### config.mk
export PLATFORM = asap7
export DESIGN_NAME = pwm_gen
export DESIGN_NICKNAME = d
export VERILOG_FILES = /design/src/rtl/pwm_gen.sv
export SDC_FILE = /design/constraint.sdc
export NUM_CORES = 1
export LEC_CHECK = 0
export BUFFER_PORTS_ARGS = -buffer_cell BUFx3_ASAP7_75t_R
export CAP_MARGIN = 20
export CORE_UTILIZATION = 40
export CORNER = BC
export CTS_CLUSTER_SIZE = 25
export DETAILED_ROUTE_END_ITERATION = 7
export GPL_TIMING_DRIVEN = 0
export PLACE_DENSITY = 0.67
export SLEW_MARGIN = 10
export SYNTH_ARGS = -nofsm -noshare
export SYNTH_HDL_FRONTEND = slang
export SYNTH_SLANG_ARGS = --single-unit
### constraint.sdc
# times in ps, capacitances in fF
create_clock -name i_clk -period 500 [get_ports i_clk]
set_clock_uncertainty 20 [all_clocks]
set_input_delay 50 -clock i_clk [delete_from_list [all_inputs] [get_ports i_clk]]
set_output_delay 50 -clock i_clk [all_outputs]
set_load 3 [all_outputs]
### src/rtl/pwm_gen.sv
// pwm_gen: glitch-free PWM timing stage fed by the PWM register file.
// The 16-bit register word carries duty in [7:0] and prescale in [15:8].
// Both are shadowed and only take effect at period boundaries.
// Optional feature macro: PWM_GEN_SOFT_START_EN. When it is defined, the
// effective duty ramps toward the target by at most one step per period
// and restarts from 0 on every enable.

module pwm_gen (
    input  logic        i_clk,
    input  logic        i_rst_n,
    input  logic [15:0] i_pwm_reg,
    input  logic        i_en,
    output logic        o_pwm,
    output logic        o_period_start,
    output logic [7:0]  o_duty_act
);

    // The step counter covers 0..254, so a full period is 255 steps.
    localparam logic [7:0] LAST_STEP = 8'd254;

    logic [7:0] pre;
    logic [7:0] cnt;
    logic [7:0] duty_act;
    logic [7:0] presc_act;

    logic [7:0] reg_duty;
    logic [7:0] reg_presc;
    logic [7:0] duty_next;
    logic [7:0] duty_idle;
    logic       tick;
    logic       wrap;

    assign reg_duty  = i_pwm_reg[7:0];
    assign reg_presc = i_pwm_reg[15:8];

    // A step ends when the prescaler reaches the shadowed prescale.
    // The period ends on the final step's tick.
    assign tick = (pre == presc_act);
    assign wrap = tick && (cnt == LAST_STEP);

`ifdef PWM_GEN_SOFT_START_EN
    // Soft start: move the shadow duty one step toward the target per period.
    // The shadow duty parks at 0 while disabled.
    always_comb begin
        duty_next = duty_act;
        duty_idle = 8'd0;
        if (duty_act < reg_duty) begin
            duty_next = duty_act + 8'd1;
        end else if (duty_act > reg_duty) begin
            duty_next = duty_act - 8'd1;
        end
    end
`else
    // Direct mode: the shadow duty jumps straight to the register value.
    always_comb begin
        duty_next = reg_duty;
        duty_idle = reg_duty;
    end
`endif

    // Prescaler: count clocks within one step and restart on every tick.
    always_ff @(posedge i_clk or negedge i_rst_n) begin
        if (!i_rst_n) begin
            pre <= 8'd0;
        end else if (!i_en) begin
            pre <= 8'd0;
        end else if (tick) begin
            pre <= 8'd0;
        end else begin
            pre <= pre + 8'd1;
        end
    end

    // Step counter: advance once per tick and wrap after the final step.
    always_ff @(posedge i_clk or negedge i_rst_n) begin
        if (!i_rst_n) begin
            cnt <= 8'd0;
        end else if (!i_en) begin
            cnt <= 8'd0;
        end else if (tick) begin
            if (cnt == LAST_STEP) begin
                cnt <= 8'd0;
            end else begin
                cnt <= cnt + 8'd1;
            end
        end
    end

    // Shadow registers: track the live word while idle, and latch it at each wrap while running.
    always_ff @(posedge i_clk or negedge i_rst_n) begin
        if (!i_rst_n) begin
            presc_act <= 8'd0;
            duty_act  <= 8'd0;
        end else if (!i_en) begin
            presc_act <= reg_presc;
            duty_act  <= duty_idle;
        end else if (wrap) begin
            presc_act <= reg_presc;
            duty_act  <= duty_next;
        end
    end

    // Registered outputs: compare the step against the shadow duty, and pulse on each wrap.
    always_ff @(posedge i_clk or negedge i_rst_n) begin
        if (!i_rst_n) begin
            o_pwm          <= 1'b0;
            o_period_start <= 1'b0;
        end else if (!i_en) begin
            o_pwm          <= 1'b0;
            o_period_start <= 1'b0;
        end else begin
            o_pwm          <= (cnt < duty_act);
            o_period_start <= wrap;
        end
    end

    assign o_duty_act = duty_act;

endmodule

==> results.toml <==
[worst_setup_path]
worstPathArrival_ps = 264
worstPathRequired_ps = 504
worstSetupPathType = "reg2reg"
worstPathMaxFanout = 10
endpoint_kind = "flop"
start_kind = "flop"

[routing]
ant_nets = 0
m3_length_um = 231
drc = 0
drt_iter0_drc = 23
top_layer = "M5"
routed-wl-m4_um = 37
drt_first_pass_iters = 2
wl_um = 474
viasPerCell = 5.88
wl_m2_um = 193
wl_per_cell_um = 1.52
vias = 1835

[floorplanning]
die-area_um2 = 106
num_rows = 30
start_util = 0.412
ios = 29
coreArea_um2 = 66.9
die_w_um = 10.3
die-height_um = 10.3

[power]
p_int_w = 0.000138
switchingPower_w = 0.0000709
p_clk_frac = 0.275
irDropWorstVdd_v = 0.00119
powerDensity_nw_per_um2 = 6140
seq_power_share = 0.426
swShare = 0.339
p_comb_frac = 0.299
power.leakage_nw = 16.5

[global_routing]
gr-total-overflow = 0
grt_pass1_wl_um = 799
grt_start_max_net_pins = 35
grt_pass1_vias = 1792
groute.usage.overall = 0.0577

[yosys]
ys_seq_area_frac = 0.467
synth_fa_ha_area_frac = 0.00951
synth_cell_types = 32
syn-cell-area_um2 = 27.6
ys_ff_latch = 34
yosysMostFrequentCell = "DFFASRHQNx1"
synth_xor_area_frac = 0.0755
yosysTopAreaCell = "DFFASRHQNx1"
synthSimpleGateAreaFrac = 0.176
ys.flop_type = "DFFASRHQNx1"
postSynthCellCount = 181
synth-async-reset-ratio = 1.00
avgSynthCellArea_um2 = 0.152
ys_top_cells_by_area = "DFFASRHQNx1, AO21x1, AOI21x1"
synth_warnings = 1
synth_comb_area_leader = "compound AO/OA/AOI/OAI gates"
synth_compound_area_frac = 0.202
synthTopCellsByCount = "DFFASRHQNx1, AO21x1, INVx1"
synth.top_cell.area_share = 0.467

[clocking]
cts_tree = "done"
clock_sinks = 34
worstSkewPairLatency_ps = 37
cts.path.max_buffers = 2
cts_setup_buffers = 0
cts_max_level = 2
root_buffer = "BUFx2"
path_clk_slew_ps = 23
cts_buffers = 5

[min_path]
hp-class = "in2reg"

[placed_design]
gp_congestion = 0.517
place_hpwl_um = 355
post-place-cells = 301
io_buffers = 27

[timing]
post-route-period-util = 0.518
finalSetupTns_ps = 0
period_needed_ps = 259
final-setup-viol-count = 0
fmax_mhz = 3860
tightest_slew_ps = 76.9
rsz0062_at_grt = "false"
drv_slew = 0
maxSlewHeadroom = 0.760
hold_viol = 0

[flow_run]
cap_violations = 0

[layout]
diodes = 0
drive_above_1_share = 0.310
area_growth_pct = 23.4
filler_cell_count = 364
fin_cells = 312
num-nets-final = 271

[run_status]
status = "finished, final reports clean"
-- cells by family after synthesis --
group / after synthesis
AOI/OAI and AO/OA: 54
and+or+nand+nor: 51
DFF: 34
buffers and inverters: 26
xor gates and xnor gates: 13
adders and majority gates: 2
other: 1
-- critical path, cell delays in order, from the launching register on --
cell	delay, ps
DFFASRHQNx1	63
OR4x1	36
OR5x2	49
NAND2x2	25
BUFx12f	20
AO21x1	14
OA21x2	15
-- per-layer routing --
layer,vias up,GRT usage
M3,69,0.112
M4,21,0.0213
M6,0,0
M2,1018,0.129
M7,-,0
M5,0,0.0199
M1,727,-
-- metrics by stage --
step | hold slack (ps) | power (W) | setup slack, ps | area, um^2 | utilization
final | 2.02 | 0.000209 | 241 | 34.1 | 0.509
after global routing | 0.292 | 0.000216 | 235 | 34.1 | 0.509
after CTS | 0.516 | 0.000210 | 241 | 33.8 | 0.506
after detailed placement | 27.3 | 0.000154 | 247 | 33.2 | 0.495
after global placement | 26.9 | 0.000153 | 247 | 33.2 | 0.495
after floorplan | 13.1 | 0.000138 | 260 | 29.0 | -
-- path summary, 6_finish.rpt --
path                            endpoint          start  cells after the start  slack, ps
max                        o_duty_act[4]         cnt[4]                      6        241
min                         presc_act[5]  i_pwm_reg[13]                      2          2
max reg2reg                o_duty_act[4]         cnt[4]                      6        241
min reg2reg                       pre[7]         pre[7]                      1         27
max in group asynchronous         cnt[4]        i_rst_n                      2        431
min in group asynchronous   presc_act[6]        i_rst_n                      2         10
-- cells in the final DEF, fill, tap and decap left out, types with 6 or more instances in the layout --
| master | instances |
|---|---|
| XNOR2x2 | 8 |
| BUFx2 | 10 |
| AND3x1 | 13 |
| BUFx3 | 29 |
| INVx1 | 18 |
| AND4x1 | 6 |
| DFFASRHQNx1 | 34 |
| AO21x1 | 29 |
| AOI21x1 | 13 |
| NAND2x1 | 9 |
| TIEHIx1 | 34 |
-- layout make-up --
cell class              count  area [um^2]  share of cell area
inverters                  18        0.787              0.0231
clock inverters             1       0.0729             0.00214
multi-input cells         120         12.8               0.375
clock buffers               6        0.539              0.0158
repair buffers             31         2.65              0.0779
well taps                  60         1.75              0.0514
tie cells                  34         1.49              0.0437
plain buffers               8         1.09              0.0321
flip-flops and latches     34         12.9               0.378
-- timing repair --
action | CTS | global route
setup endpoints to repair | 0 | 0
endpoints found under the hold margin | 11 | 3
resized for setup | 0 | 0
hold buffers | 1 | 3
-- power groups by stage --
stage	Combinational [W]	Clock, W	Sequential [W]
2_1_floorplan	0.0000471	0	0.0000905
4_1_cts	0.0000624	0.0000583	0.0000892
5_1_grt	0.0000657	0.0000609	0.0000899
3_5_place_dp	0.0000621	0	0.0000915
6_report	0.0000625	0.0000576	0.0000891
3_3_place_gp	0.0000617	0	0.0000913
-- flip-flops by register name, summed over array words and instances (netlist names) --
signal / cells
cnt: 8
o_duty_act: 8
pre: 8
presc_act: 8
o_period_start: 1
o_pwm: 1
Power figures use the tool's default switching activity.
